## config.mk

```make
export PLATFORM = asap7
export DESIGN_NAME = uart_param
export DESIGN_NICKNAME = d
export VERILOG_FILES = /design/src/rtl/uart_pkg.sv /design/src/rtl/uart_rx_core.sv /design/src/rtl/uart_param.sv
export SDC_FILE = /design/constraint.sdc
export NUM_CORES = 1
export LEC_CHECK = 0
export ABC_CLOCK_PERIOD_IN_PS = 250
export BUFFER_PORTS_ARGS = -buffer_cell BUFx2_ASAP7_75t_R
export CELL_PAD_IN_SITES_DETAIL_PLACEMENT = 0
export CELL_PAD_IN_SITES_GLOBAL_PLACEMENT = 1
export CORE_MARGIN = 1.5
export CORE_UTILIZATION = 45
export CORNER = TC
export CTS_BUF_LIST = BUFx4_ASAP7_75t_R
export CTS_CLUSTER_SIZE = 20
export DETAILED_ROUTE_END_ITERATION = 6
export HOLD_SLACK_MARGIN = 2.0
export PLACE_DENSITY = 0.82
export SYNTH_ARGS = -nofsm -noshare
export SYNTH_HDL_FRONTEND = slang
export SYNTH_HIERARCHICAL = 1
export SYNTH_MINIMUM_KEEP_SIZE = 0
export SYNTH_SLANG_ARGS = --single-unit
export TNS_END_PERCENT = 50
```

## constraint.sdc

```tcl
# times in ps, capacitances in fF
create_clock -name clk -period 250 [get_ports clk]
set_input_delay 50 -clock clk [delete_from_list [all_inputs] [get_ports clk]]
set_output_delay 50 -clock clk [all_outputs]
set_load 0.5 [all_outputs]
```

## src/rtl/uart_pkg.sv

```systemverilog
// ---------------------------------------------------------------------------
// uart_pkg : shared state encodings and constants for uart_param
// Rev 1.0
// ---------------------------------------------------------------------------
`default_nettype none

package uart_pkg;

  localparam int SYNC_STAGES = 2;

  typedef enum logic [2:0] {
    TX_IDLE   = 3'd0,
    TX_START  = 3'd1,
    TX_DATA   = 3'd2,
    TX_PARITY = 3'd3,
    TX_STOP   = 3'd4
  } tx_state_t;

  typedef enum logic [2:0] {
    RX_IDLE   = 3'd0,
    RX_START  = 3'd1,
    RX_DATA   = 3'd2,
    RX_PARITY = 3'd3,
    RX_STOP   = 3'd4
  } rx_state_t;

endpackage

`default_nettype wire

```

## src/rtl/uart_rx_core.sv

```systemverilog
// ---------------------------------------------------------------------------
// uart_rx_core : synchroniser, mid-bit sampling counter and RX FSM (UART_PARITY_EN)
// Rev 1.0
// ---------------------------------------------------------------------------
`default_nettype none

module uart_rx_core
  import uart_pkg::*;
#(
  parameter int CLKS_PER_BIT = 868,
  parameter int DATA_BITS    = 8,
  parameter int PARITY_ODD   = 0
) (
  input  logic                 clk,
  input  logic                 rst,
  input  logic                 rx,
  output logic [DATA_BITS-1:0] data_out,
  output logic                 data_ready,
  output logic                 frame_err,
  output logic                 parity_err
);

  localparam int             CW       = $clog2(CLKS_PER_BIT);
  localparam int             IW       = $clog2(DATA_BITS + 1);
  localparam logic [CW-1:0]  CNT_LAST = CW'(CLKS_PER_BIT - 1);
  localparam logic [CW-1:0]  CNT_MID  = CW'(CLKS_PER_BIT / 2);
  localparam logic [IW-1:0]  IDX_LAST = IW'(DATA_BITS - 1);
`ifdef UART_PARITY_EN
  localparam bit PAR_EN = 1'b1;
`else
  localparam bit PAR_EN = 1'b0;
`endif

  rx_state_t              state, state_nx;
  logic [SYNC_STAGES-1:0] sync;
  logic                   rx_s, rx_prev;
  logic [CW-1:0]          cnt;
  logic [IW-1:0]          idx;
  logic [DATA_BITS-1:0]   shreg;
  logic                   pbit;
  logic                   bit_end, mid, fall;

  assign rx_s    = sync[SYNC_STAGES-1];
  assign bit_end = (cnt == CNT_LAST);
  assign mid     = (cnt == CNT_MID);
  assign fall    = rx_prev & ~rx_s;

  always_comb begin
    state_nx = state;
    case (state)
      RX_IDLE:   if (fall) state_nx = RX_START;
      // A start bit that is high again at mid-bit was only a glitch.
      RX_START:  if (mid && rx_s) state_nx = RX_IDLE;
                 else if (bit_end) state_nx = RX_DATA;
      RX_DATA:   if (bit_end && idx == IDX_LAST) state_nx = PAR_EN ? RX_PARITY : RX_STOP;
      RX_PARITY: if (bit_end) state_nx = RX_STOP;
      RX_STOP:   if (mid) state_nx = RX_IDLE;
      default:   state_nx = RX_IDLE;
    endcase
  end

  always_ff @(posedge clk) begin
    if (rst) begin
      sync       <= '1;
      rx_prev    <= 1'b1;
      state      <= RX_IDLE;
      cnt        <= '0;
      idx        <= '0;
      shreg      <= '0;
      pbit       <= 1'b0;
      data_out   <= '0;
      data_ready <= 1'b0;
      frame_err  <= 1'b0;
      parity_err <= 1'b0;
    end else begin
      sync       <= {sync[SYNC_STAGES-2:0], rx};
      rx_prev    <= rx_s;
      state      <= state_nx;
      data_ready <= 1'b0;
      if (state_nx != state || state == RX_IDLE || bit_end) cnt <= '0;
      else                                                  cnt <= cnt + CW'(1);
      if (state_nx != state) idx <= '0;
      else if (bit_end)      idx <= idx + IW'(1);
      if (mid) begin
        case (state)
          RX_DATA:   shreg <= {rx_s, shreg[DATA_BITS-1:1]};
          RX_PARITY: pbit  <= rx_s;
          RX_STOP: begin
            data_out   <= shreg;
            frame_err  <= ~rx_s;
            parity_err <= PAR_EN & (^shreg ^ pbit ^ 1'(PARITY_ODD));
            data_ready <= 1'b1;
          end
          default: ;
        endcase
      end
    end
  end

endmodule

`default_nettype wire

```

## src/rtl/uart_param.sv

```systemverilog
// ---------------------------------------------------------------------------
// uart_param : parametrised UART, TX FSM plus uart_rx_core (UART_PARITY_EN)
// Rev 1.0
// ---------------------------------------------------------------------------
`default_nettype none

module uart_param
  import uart_pkg::*;
#(
  parameter int CLKS_PER_BIT = 868,
  parameter int DATA_BITS    = 8,
  parameter int STOP_BITS    = 1,
  parameter int PARITY_ODD   = 0
) (
  input  logic                 clk,
  input  logic                 rst,
  input  logic [DATA_BITS-1:0] data_in,
  input  logic                 new_data,
  output logic                 tx_ready,
  output logic                 tx,
  input  logic                 rx,
  output logic [DATA_BITS-1:0] data_out,
  output logic                 data_ready,
  output logic                 frame_err,
  output logic                 parity_err
);

  localparam int             CW        = $clog2(CLKS_PER_BIT);
  localparam int             IW        = $clog2(DATA_BITS + 1);
  localparam logic [CW-1:0]  CNT_LAST  = CW'(CLKS_PER_BIT - 1);
  localparam logic [IW-1:0]  IDX_DLAST = IW'(DATA_BITS - 1);
  localparam logic [IW-1:0]  IDX_SLAST = IW'(STOP_BITS - 1);
`ifdef UART_PARITY_EN
  localparam bit PAR_EN = 1'b1;
`else
  localparam bit PAR_EN = 1'b0;
`endif

  tx_state_t            state, state_nx;
  logic [CW-1:0]        cnt;
  logic [IW-1:0]        idx;
  logic [DATA_BITS-1:0] shreg;
  logic                 par;
  logic                 bit_end, last_stop, accept;

  assign bit_end   = (cnt == CNT_LAST);
  assign last_stop = (state == TX_STOP) && bit_end && (idx == IDX_SLAST);
  // tx is registered one cycle behind state, so opening the handshake in the
  // final STOP cycle lets the next start bit follow the stop bit directly.
  assign tx_ready  = (state == TX_IDLE) || last_stop;
  assign accept    = new_data && tx_ready;

  always_comb begin
    state_nx = state;
    case (state)
      TX_IDLE:   if (accept) state_nx = TX_START;
      TX_START:  if (bit_end) state_nx = TX_DATA;
      TX_DATA:   if (bit_end && idx == IDX_DLAST) state_nx = PAR_EN ? TX_PARITY : TX_STOP;
      TX_PARITY: if (bit_end) state_nx = TX_STOP;
      TX_STOP:   if (last_stop) state_nx = accept ? TX_START : TX_IDLE;
      default:   state_nx = TX_IDLE;
    endcase
  end

  always_ff @(posedge clk) begin
    if (rst) begin
      state <= TX_IDLE;
      cnt   <= '0;
      idx   <= '0;
      shreg <= '0;
      par   <= 1'b0;
      tx    <= 1'b1;
    end else begin
      state <= state_nx;
      if (state_nx != state || state == TX_IDLE || bit_end) cnt <= '0;
      else                                                  cnt <= cnt + CW'(1);
      if (state_nx != state) idx <= '0;
      else if (bit_end)      idx <= idx + IW'(1);
      if (accept) begin
        shreg <= data_in;
        par   <= ^data_in ^ 1'(PARITY_ODD);
      end else if (state == TX_DATA && bit_end) begin
        shreg <= shreg >> 1;
      end
      case (state)
        TX_START:  tx <= 1'b0;
        TX_DATA:   tx <= shreg[0];
        TX_PARITY: tx <= par;
        default:   tx <= 1'b1;
      endcase
    end
  end

  uart_rx_core #(
    .CLKS_PER_BIT (CLKS_PER_BIT),
    .DATA_BITS    (DATA_BITS),
    .PARITY_ODD   (PARITY_ODD)
  ) u_rx_core (
    .clk        (clk),
    .rst        (rst),
    .rx         (rx),
    .data_out   (data_out),
    .data_ready (data_ready),
    .frame_err  (frame_err),
    .parity_err (parity_err)
  );

endmodule

`default_nettype wire

```

# After elaboration in Yosys (flattened, before gate mapping)

Cells that the tools add are included.

Output and inout bits: 13
Register bits after elaboration: 65

Multiplexer cells: 18
Eq/ne operators: 15
Bitwise logic cells: 3
$add $sub $neg: 4
Reduce and logical (&&, ||, !) cells: 24

Operators with widths:

| cell                                                             | number |
|---|---|
| 3-bit 2-to-1 mux                                                 | 11 |
| 3-bit case mux with 5 select lines                               | 2 |
| 10-bit by 1-bit adder with 10-bit output, second input constant  | 2 |
| 10-bit == test, second input constant                            | 2 |
| 8-bit 2-to-1 mux                                                 | 2 |
| 3-bit by 2-bit == test with 1-bit output, second input constant  | 4 |
| 10-bit by 9-bit == test with 1-bit output, second input constant | 1 |
| 2-bit OR reduction                                               | 5 |
| 4-bit by 1-bit adder with 4-bit output, second input constant    | 2 |
| 4-bit by 3-bit == test with 1-bit output, second input constant  | 2 |
| 8-bit parity                                                     | 1 |
| 1-bit logical AND                                                | 7 |
| 3-bit by 1-bit == test with 1-bit output, second input constant  | 2 |
| 3-bit == test, second input constant                             | 2 |
| 3-bit logical NOT                                                | 2 |
| 3-bit inequality test                                            | 2 |
| 1-bit logical OR                                                 | 5 |
| 4-bit logical NOT                                                | 1 |
| 2-bit AND reduction                                              | 2 |
| 1-bit case mux with 3 select lines                               | 1 |
| 1-bit 2-to-1 mux                                                 | 2 |
| 1-bit NOT                                                        | 2 |
| 2-bit nonzero test                                               | 1 |
| 1-bit bitwise AND                                                | 1 |

# Logic depth before layout (Yosys ltp)

Gate-level depths: netlist (run 1).

Depth after elaboration: 12
Mapped depth: 7
Mapped depth without buffers: 6

# Hierarchy

Netlist (run 1), hierarchy kept.

Modules (own cells, without submodules):

| module       | area an instance (um^2) | seq. area each (um^2) | times used | cells each |
|---|---|---|---|---|
| uart_rx_core | 26.113                  | 11.081                | 1          | 203 |
| uart_param   | 22.205                  | 7.873                 | 1          | 161 |

# Worst setup path after synthesis (run 1)

No wires, ideal clock.

Kind: flip-flop to flip-flop
From: register u_rx_core.cnt[0]
To: register u_rx_core.shreg[7]
Clock period less this slack: 283.0 ps
Setup slack: -33.0 ps
Buffers on the path: 2
Arrival: 262.9 ps
Library setup time: 20.1 ps
Cell stages (with the launch flop): 8
Path through: DFFHQNx1 > INVx1 > OR4x1 > OR4x1 > BUFx2 > BUFx3 > NAND2x1 > OA211x2

Cells in the longest elaborated chain, start to end: 2

Ends and longest elaborated chain:

| element                                   | line               | text |
|---|---|---|
| from (decl)                               | uart_rx_core.sv:37 | `logic [CW-1:0] cnt;` |
| from (signal assigned)                    | uart_rx_core.sv:81 | `else cnt <= cnt + CW'(1);` |
| 10-bit by 9-bit == test with 1-bit output | uart_rx_core.sv:45 | `assign mid = (cnt == CNT_MID);` |
| 2-bit AND reduction (no source line)      | -                  |  |
| to (signal assigned)                      | uart_rx_core.sv:86 | `RX_DATA: shreg <= {rx_s, shreg[DATA_BITS-1:1]};` |
| to (decl)                                 | uart_rx_core.sv:39 | `logic [DATA_BITS-1:0] shreg;` |

No other way between the ends.
A chain may end at the register's enable or synchronous reset.

==> results of run 1 <==
[power groups by stage]
stage | Clock (uW) | Sequential, uW | Combinational [uW]
6_report | 200 | 317 | 66.0
5_1_grt | 213 | 317 | 69.0
4_1_cts | 203 | 317 | 63.7
3_5_place_dp | 0 | 330 | 60.9
3_3_place_gp | 0 | 330 | 60.3
2_1_floorplan | 0 | 330 | 43.7
[sequential cells by signal, indices dropped and copies added (netlist names), 2 cells and up]
register	cells
u_rx_core/sync	2
u_rx_core/data_out	8
idx	4
shreg	8
u_rx_core/shreg	8
state	3
cnt	10
u_rx_core/cnt	10
u_rx_core/idx	4
u_rx_core/state	3
[cell usage in the layout (no fill, tap or decap), types with 3 or more instances in the layout]
| master | Yosys | layout |
|---|---|---|
| BUFx6f | 2 | 9 |
| AND2x2 | 7 | 7 |
| AND3x2 | 8 | 8 |
| OAI21x1 | 8 | 8 |
| OA211x2 | 19 | 20 |
| NAND2x1 | 33 | 32 |
| BUFx3 | 2 | 77 |
| DFFHQNx1 | 65 | 65 |
| OR5x1 | 5 | 5 |
| BUFx4 | 0 | 9 |
| INVx2 | 2 | 3 |
| OR3x1 | 17 | 17 |
| XNOR2x2 | 14 | 14 |
| AND4x2 | 10 | 10 |
| AND4x1 | 17 | 17 |
| OA33x2 | 6 | 6 |
| INVx1 | 50 | 50 |
| AND5x1 | 4 | 4 |
| OAI22x1 | 6 | 6 |
| OR2x2 | 7 | 7 |
| XOR2x2 | 8 | 8 |
| NOR2x1 | 5 | 5 |
| OR4x1 | 12 | 12 |
| AOI221x1 | 3 | 3 |
| BUFx2 | 14 | 23 |
| AND3x1 | 11 | 11 |
| AO21x1 | 6 | 6 |
| OA21x2 | 10 | 11 |
[final timing paths]
path / startpoint / end / slack, ps / depth (start not counted)
worst min register to register: u_rx_core/sync[0]$_SDFF_PP1_ / u_rx_core/sync[1]$_SDFF_PP1_ / 48 / 1
worst max register to register: cnt[6]$_SDFF_PP0_ / idx[3]$_SDFFE_PP0P_ / -43 / 7
worst min-delay path: rst / u_rx_core/state[2]$_SDFF_PP0_ / 4 / 2
worst max-delay path: state[0]$_SDFF_PP0_ / tx_ready / -52 / 5
[final cells by class]
class	count	area, um2
multi-input combinational	229	25.7
fill	521	42.6
sequential	65	19.0
timing repair buffer	109	9.72
inverter	53	2.39
clock buffer	9	0.919
tie	1	0.0437
clock inverter	6	0.539
tap	74	2.16
[cells by family after synthesis]
kind of cell    after synthesis
simple gates                137
other cells                   1
flops                        65
compound gates               67
xor+xnor                     23
buf+inv                      71
[layer usage]
layer / part of all wire / GRT usage / vias up
M6: 0 / 0 / 0
M5: 0.028 / 0.0223 / 0
M1: - / - / 1502
M3: 0.52 / 0.135 / 140
M4: 0.059 / 0.0217 / 27
M7: 0 / 0 / -
M2: 0.39 / 0.131 / 1959
[stage by stage]
stage	setup WS [ps]	hold WS (ps)
6_report	-52.0	4.23
5_1_grt	-60.7	2.06
4_1_cts	-55.9	2.82
3_5_place_dp	-21.3	47.8
3_3_place_gp	-17.3	46.9
2_1_floorplan	-29.2	44.7
[worst max-delay path, stage by stage (launching register included)]
cell and delay [ps]:
DFFHQNx1 72, INVx2 13, OR5x1 44, OA31x2 33
INVx4 10, BUFx6f 15
[timing repair]
action                                  CTS  global route
pin swaps                                30            18
setup buffers                            15            10
endpoints found under the setup margin   52            58
cloned                                    2             1
resized for setup                         5             2
hold buffers                              0             0
==> qor.yml, run 1 <==
status:
  status: "finished with violations"
  failed_checks: "negative setup slack"
floorplanning:
  dieArea_um2: 179
  coreArea_um2: 103
  die_h_um: 13.4
  die_w_um: 13.4
  start_util: 0.469
  pin_count: 25
  placementRows: 37
sta:
  post-route-period-util: 1.21
  grt_setup_unrepaired: "yes"
  fin_setup_tns_ps: -1072
  final.min_clock_period_ps: 302
  hold_viol: 0
  final_max_slew_viol_count: 0
  finClkSkew_ps: 4.00
  finalWorstSetupSlack_ps: -52.0
  setup_viol: 53
  max_freq_ghz: 3.31
  worst_pin_slew_ps: 54.0
  slew_headroom: 0.831
route:
  wirelength_um: 926
  routed-wl-m4_um: 55
  wl_m2_um: 357
  dr.pass1.iters: 2
  drc: 0
  ant_nets: 0
  dr_wl_m3_um: 486
  avgRoutedWirePerCell_um: 1.70
  drt-initial-drc-count: 82
  via_per_inst: 6.64
  vias: 3628
worst_setup_path:
  critPathLaunchType: "register"
  endpoint_kind: "output pin"
  cp_max_fo: 5
  criticalPathCategory: "register to output pin"
  required_ps: 200
  critPathArrivalTime_ps: 252
global_routing:
  grt_pass1_wl_mm: 1.53
  grt_max_degree: 21
  grt_overflow: 0
  grt_pass1_vias: 3558
  grt_util_all_layers: 0.0640
clock_network:
  ctsRootBufferMaster: "BUFx4"
  clock_path_buffers: 2
  clock_latency_ps: 64
  cts.clk_slew.worst_paths_ps: 24
  cts_buffers: 9
  cts_tree: "built"
  cts_num_sinks: 65
  h-tree-depth: 3
yosys:
  syn_inst: 364
  synth_xor_area_frac: 0.0766
  synth.area.top_cells: "DFFHQNx1, NAND2x1, XNOR2x2"
  synth_ff_type: "DFFHQNx1"
  yosysTopAreaCell: "DFFHQNx1"
  syn_nets: 376
  synth_area_um2: 48.3
  yosys.area_share.adder: 0
  synthArstFlopShare: 0
  ys_top_cells_by_count: "DFFHQNx1, INVx1, NAND2x1"
  synth-compound-area-share: 0.178
  ys_types: 37
  yosysSeqAreaShare: 0.392
  synth-simple-area-share: 0.272
  yosys_register_bits: 65
  synth_comb_area_leader: "simple AND/OR/NAND/NOR gates"
  avgSynthCellArea_um2: 0.133
  yosysTopAreaCellShare: 0.392
  synth_most_common_cell: "DFFHQNx1"
  yosys_warnings: 33
place:
  numPortBuffers: 23
  dpl.hpwl_um: 638
  place_congestion: 0.531
  dpl_cell_area_um2: 56.7
  dp_cells: 507
cells_and_area:
  final_core_util: 0.587
  drive_gt1_frac: 0.472
  layout.nets: 480
  area_growth_syn_to_layout_pct: 25.1
  n_antenna_cell: 0
  final_cells: 546
  fin_area_um2: 60.5
power:
  combPwrFrac: 0.113
  power_switching_uw: 158
  clkPwrFrac: 0.344
  p_leak_uw: 0.0643
  p_sw_frac: 0.270
  p_seq_frac: 0.543
  p_int_uw: 425
  p_per_area_nw_per_um2: 9640
  finalPower_uw: 583
  peakVddDrop_mv: 4.69
run:
  max-cap-violations: 0
min_path:
  hold_class: "input pin to register"
(Power assumes the default switching activity.)
==> run 2, diff against run 1 <==
RECOVER_POWER = 100   (was unset)
==> run 2 against run 1 <==
The flow still finishes with violations (negative setup slack). Cell count unchanged. Total power is 0.10% lower. Non-clock buffer count stayed put. Clock power hardly changed. Critical path type unchanged.
==> qor.yml, run 2 (synthesized netlist as in run 1, its figures left out) <==
status:
  status: "finished with violations"
  failed_checks: "negative setup slack"
global_routing:
  grt_pass1_wl_mm: 1.53  # unchanged
  grt_pass1_vias: 3558  # unchanged
  grt_overflow: 0  # unchanged
  grt_max_degree: 21  # unchanged
  grt_util_all_layers: 0.0640  # unchanged
floorplanning:
  die_h_um: 13.4  # unchanged
  coreArea_um2: 103  # unchanged
  pin_count: 25  # unchanged
  placementRows: 37  # unchanged
  start_util: 0.469  # unchanged
  dieArea_um2: 179  # unchanged
  die_w_um: 13.4  # unchanged
worst_setup_path:
  reg2reg_slack_ps: -43  # about the same
  cp_max_fo: 5  # unchanged
  cp_slowest_cell: "DFFHQNx1"
  critPathArrivalTime_ps: 252  # about the same
  endpoint_kind: "output pin"
  cp_num_buf_inv: 3  # unchanged
  reg2reg_depth: 7  # unchanged
  cp_slowest_stage_delay_ps: 72  # about the same
  criticalPathCategory: "register to output pin"
  required_ps: 200  # about the same
  reg2reg_to: "idx[3]$_SDFFE_PP0P_"
  critPathTopFamily: "flip-flops"
  critPathLaunchType: "register"
  r2r_start: "cnt[6]$_SDFF_PP0_"
  path_cells: "INVx2 > OR5x1 > OA31x2 > INVx4 > BUFx6f"
place:
  place_congestion: 0.531  # unchanged
  dpl.hpwl_um: 638  # unchanged
  dp_cells: 507  # unchanged
  numPortBuffers: 23  # unchanged
  pre_cts_slack_ps: -21.3  # unchanged
sta:
  max_freq_ghz: 3.31  # about the same
  worst_pin_slew_ps: 68.9  # +14.9 ps
  hold_viol: 0  # unchanged
  finalWorstSetupSlack_ps: -52.0  # -0.0174 ps
  setup_viol: 53  # unchanged
  slew_headroom: 0.785  # -0.0465
  final_max_slew_viol_count: 0  # unchanged
  final.min_clock_period_ps: 302  # +0.0174 ps
  finClkSkew_ps: 4.00  # +0.0000500 ps
  grt_setup_unrepaired: "yes"
  post-route-period-util: 1.21  # about the same
  whs_ps: 2.72  # -1.51 ps
route:
  dr.pass1.iters: 2  # unchanged
  wirelength_um: 926  # unchanged
  vias: 3626  # -0.055%
  via_per_inst: 6.64  # about the same
  ant_nets: 0  # unchanged
  avgRoutedWirePerCell_um: 1.70  # unchanged
  drt-initial-drc-count: 82  # unchanged
  drc: 0  # unchanged
clock_network:
  ctsRootBufferMaster: "BUFx4"
  cts_num_sinks: 65  # unchanged
  h-tree-depth: 3  # unchanged
  cts_buffers: 9  # unchanged
  cts_tree: "built"
  cts_hold_buf: 0  # unchanged
  cts.clk_slew.worst_paths_ps: 24  # about the same
  clock_latency_ps: 64  # about the same
  clock_path_buffers: 2  # unchanged
power:
  p_leak_uw: 0.0640  # -0.46%
  peakVddDrop_mv: 4.68  # about the same
  p_per_area_nw_per_um2: 9650  # about the same
  finalPower_uw: 582  # -0.10%
cells_and_area:
  final_core_util: 0.586  # -0.00113
  most-common-layout-cells: "BUFx3, DFFHQNx1, INVx1, NAND2x1, BUFx2"
  n_fill_cell: 525  # +0.77%
  drive_gt1_frac: 0.472  # unchanged
  area_growth_syn_to_layout_pct: 24.9
  final_cells: 546  # unchanged
  largest_registers: "cnt x10, u_rx_core/cnt x10"
  n_antenna_cell: 0  # unchanged
  final_common_cell: "BUFx3"
  layout.nets: 480  # unchanged
run:
  max-cap-violations: 0  # unchanged
min_path:
  min-delay-start: "rst"
  hold_end: "u_rx_core/state[2]$_SDFF_PP0_"
  hold_class: "input pin to register"
  whs_path_depth: 2  # unchanged
[run 2: cell types whose count changed in the layout (fill, tap and decap cells not counted)]
cell / previous run / this run
BUFx6f: 9 / 8
BUFx2: 23 / 27
BUFx3: 77 / 74
[run 2: area by class of cell]
class                      count  area (um2)  area share
multi-input combinational    229        25.7       0.426
sequential                    65        19.0       0.314
timing repair buffer         109        9.61       0.159
inverter                      53        2.39      0.0396
tap                           74        2.16      0.0358
clock buffer                   9       0.919      0.0152
clock inverter                 6       0.539     0.00894
tie                            1      0.0437    0.000725
[run 2: metrics by stage]
stage | setup TNS, ps | instance area, um2
finish | -1075 | 60.3
global route | -1436 | 60.3
CTS | -801 | 59.6
detailed placement | -755 | 56.7
global placement | -690 | 56.7
floorplan | -838 | 48.7
[run 2: layer usage]
| metal | up-vias | global-route usage | routed length, um |
|---|---|---|---|
| M4 | 27 | 0.0217 | 57 |
| M3 | 144 | 0.135 | 486 |
| M1 | 1502 | - | - |
| M6 | 0 | 0 | 0 |
| M2 | 1953 | 0.131 | 356 |
| M5 | 0 | 0.0223 | 26 |
| M7 | - | 0 | 0 |
[run 2: how the worst max path moves through the flow]
stage                                startpoint  depth (start not counted)                         endpoint  slack, ps
finish                      state[0]$_SDFF_PP0_                          5                         tx_ready        -52
floorplan                     cnt[0]$_SDFF_PP0_                          5                cnt[9]$_SDFF_PP0_        -29
global route                  cnt[6]$_SDFF_PP0_                          5                         tx_ready        -61
CTS                         state[0]$_SDFF_PP0_                          5                         tx_ready        -56
global placement            state[0]$_SDFF_PP0_                          6            shreg[5]$_SDFFE_PP0P_        -17
detailed placement  u_rx_core/cnt[0]$_SDFF_PP0_                          6  u_rx_core/shreg[5]$_SDFFE_PP0P_        -21
[run 2: timing repair]
item,in CTS,in global routing
pin swaps,30,18
cloned,2,1
setup endpoints to repair,52,58
setup buffers,15,10
gates resized for setup,5,2
[run 2: where the power goes]
part           total [uW]  switching [uW]  internal (uW)  leakage (uW)
combinational        65.4            30.1           35.3        0.0480
sequential            317            4.14            312        0.0143
clock                 200             123           77.0       0.00171
total                 582             158            425        0.0640
==> run 3, diff against run 2 <==
ABC_CLOCK_PERIOD_IN_PS = 355   (was 250)
CORE_UTILIZATION = 52   (was 45)
CTS_BUF_LIST = BUFx4_ASAP7_75t_R BUFx8_ASAP7_75t_R BUFx16f_ASAP7_75t_R   (was BUFx4_ASAP7_75t_R)
HOLD_SLACK_MARGIN = 15.0   (was 2.0)
PLACE_DENSITY = 0.89   (was 0.82)
clock period = 355 ps   (was 250 ps; I/O delays follow)
==> run 3 against run 2 <==
The run now ends clean. Critical path depth fell by 1. Clock power shrank 26%. Critical endpoint unchanged. Global-route usage is 0.31 points lower.
==> qor.yml, run 3 (synthesized netlist as in run 1, its figures left out) <==
status:
  status: "complete, no violations"
sta:
  max_freq_ghz: 2.90
  setup_viol: 0  # -100%
  grt_setup_unrepaired: "no"
  final.min_clock_period_ps: 345
  fin_setup_tns_ps: 0  # +1075 ps
  hold_viol: 0  # unchanged
  worst_pin_slew_ps: 129  # +60.2 ps
  post-route-period-util: 0.971
  slew_headroom: 0.597  # -0.188
  final_max_slew_viol_count: 0  # unchanged
  finClkSkew_ps: 3.77  # -0.225 ps
clock_network:
  ctsRootBufferMaster: "BUFx4"
  cts_buffers: 9  # unchanged
  cts_tree: "built"
  cts_num_sinks: 65  # unchanged
  cts.clk_slew.worst_paths_ps: 24  # about the same
  h-tree-depth: 3  # unchanged
  clock_latency_ps: 63  # about the same
  clock_path_buffers: 2  # unchanged
global_routing:
  grt_max_degree: 21  # unchanged
  grt_overflow: 0  # unchanged
  grt_pass1_wl_mm: 1.33  # -13%
  grt_pass1_vias: 3113  # -13%
  grt_util_all_layers: 0.0609  # -0.00311
floorplanning:
  start_util: 0.532  # +0.0630
  die_w_um: 12.6  # -5.4%
  pin_count: 25  # unchanged
  coreArea_um2: 90.8  # -12%
  dieArea_um2: 160  # -11%
  placementRows: 35  # -5.4%
  die_h_um: 12.6  # -5.4%
power:
  p_leak_uw: 0.0498  # -22%
  peakVddDrop_mv: 3.33  # -29%
  p_per_area_nw_per_um2: 7610  # -21%
  finalPower_uw: 409  # -30%
cells_and_area:
  most-common-layout-cells: "DFFHQNx1, INVx1, NAND2x1, BUFx2, OA211x2"
  n_antenna_cell: 0  # unchanged
  drive_gt1_frac: 0.380  # -0.0922
  layout.nets: 412  # -14%
  area_growth_syn_to_layout_pct: 11.3
  largest_registers: "cnt x10, u_rx_core/cnt x10"
  final_common_cell: "DFFHQNx1"
  n_fill_cell: 488  # -7.0%
worst_setup_path:
  critPathLaunchType: "register"
  criticalPathCategory: "register to output pin"
  endpoint_kind: "output pin"
  cp_max_fo: 9  # +4
  critPathArrivalTime_ps: 274  # +22 ps
  required_ps: 284  # +84 ps
place:
  place_congestion: 0.513  # -3.5%
  numPortBuffers: 23  # unchanged
  dpl.hpwl_um: 559  # -12%
route:
  drt-initial-drc-count: 106  # +29%
  wirelength_um: 804  # -13%
  avgRoutedWirePerCell_um: 1.69  # -0.20%
  dr.pass1.iters: 4  # +2
  vias: 3369  # -7.1%
  drc: 0  # unchanged
  ant_nets: 0  # unchanged
  via_per_inst: 7.09  # +6.8%
min_path:
  hold_class: "input pin to register"
run:
  max-cap-violations: 0  # unchanged
run 3: cell count changes in the layout (fill, tap and decap cells not counted), moves of 2 or more:
cell / delta
BUFx3: -62
BUFx6f: -8
BUFx2: +4
INVx3: +2
INVx6: +2
run 3: metrics by stage:
step / hold slack (ps) / utilization / instances / cell area [um2] / setup slack [ps]
after global placement: 47.0 / 0.561 / 444 / 51.0 / 56.6
after detailed placement: 46.8 / 0.561 / 444 / 51.0 / 56.4
final: 28.3 / 0.592 / 475 / 53.8 / 10.2
after CTS: 27.1 / 0.587 / 468 / 53.3 / 1.49
after global routing: 25.4 / 0.592 / 475 / 53.8 / 4.81
after floorplan: 45.7 / - / 364 / 48.3 / 72.0
run 3: layout make-up:
| cell class | instances | area, um2 | share of cell area |
|---|---|---|---|
| Tie cell | 1 | 0.0437 | 0.000813 |
| Multi-Input combinational cell | 227 | 25.4 | 0.473 |
| Sequential cell | 65 | 19.0 | 0.352 |
| Tap cell | 70 | 2.04 | 0.0380 |
| Inverter | 53 | 2.39 | 0.0445 |
| Clock inverter | 7 | 0.671 | 0.0125 |
| Clock buffer | 9 | 0.919 | 0.0171 |
| Timing Repair Buffer | 43 | 3.31 | 0.0616 |
run 3: repair_timing:
action	4_1_cts	5_1_grt
setup buffers	8	7
pin swaps	0	1
hold buffers	0	0
endpoints found under the setup margin	1	1
gates resized for setup	0	1
run 3: worst paths after layout:
path	from	to	slack (ps)	cells after the start
max	state[2]$_SDFF_PP0_	tx_ready	10	4
min	rx	u_rx_core/sync[0]$_SDFF_PP1_	28	2
max reg2reg	idx[1]$_SDFFE_PP0P_	cnt[8]$_SDFF_PP0_	35	7
min reg2reg	u_rx_core/sync[0]$_SDFF_PP1_	u_rx_core/sync[1]$_SDFF_PP1_	43	1
run 3: per-layer routing:
layer	vias up	wire [um]	track usage
M4	29	52	0.0169
M1	1361	-	-
M3	175	406	0.121
M5	0	28	0.0255
M6	0	0	0
M2	1804	316	0.133
M7	-	0	0
run 3: critical path, stage by stage, from the launching register on:
cell and delay, ps:
DFFHQNx1 82, OR5x1 59, OA31x2 36, INVx4 14, BUFx2 19
run 3: power breakdown:
part / switching (uW) / internal [uW]
sequential: 2.97 / 220
combinational: 19.2 / 18.2
clock: 91.8 / 56.8
total: 114 / 295
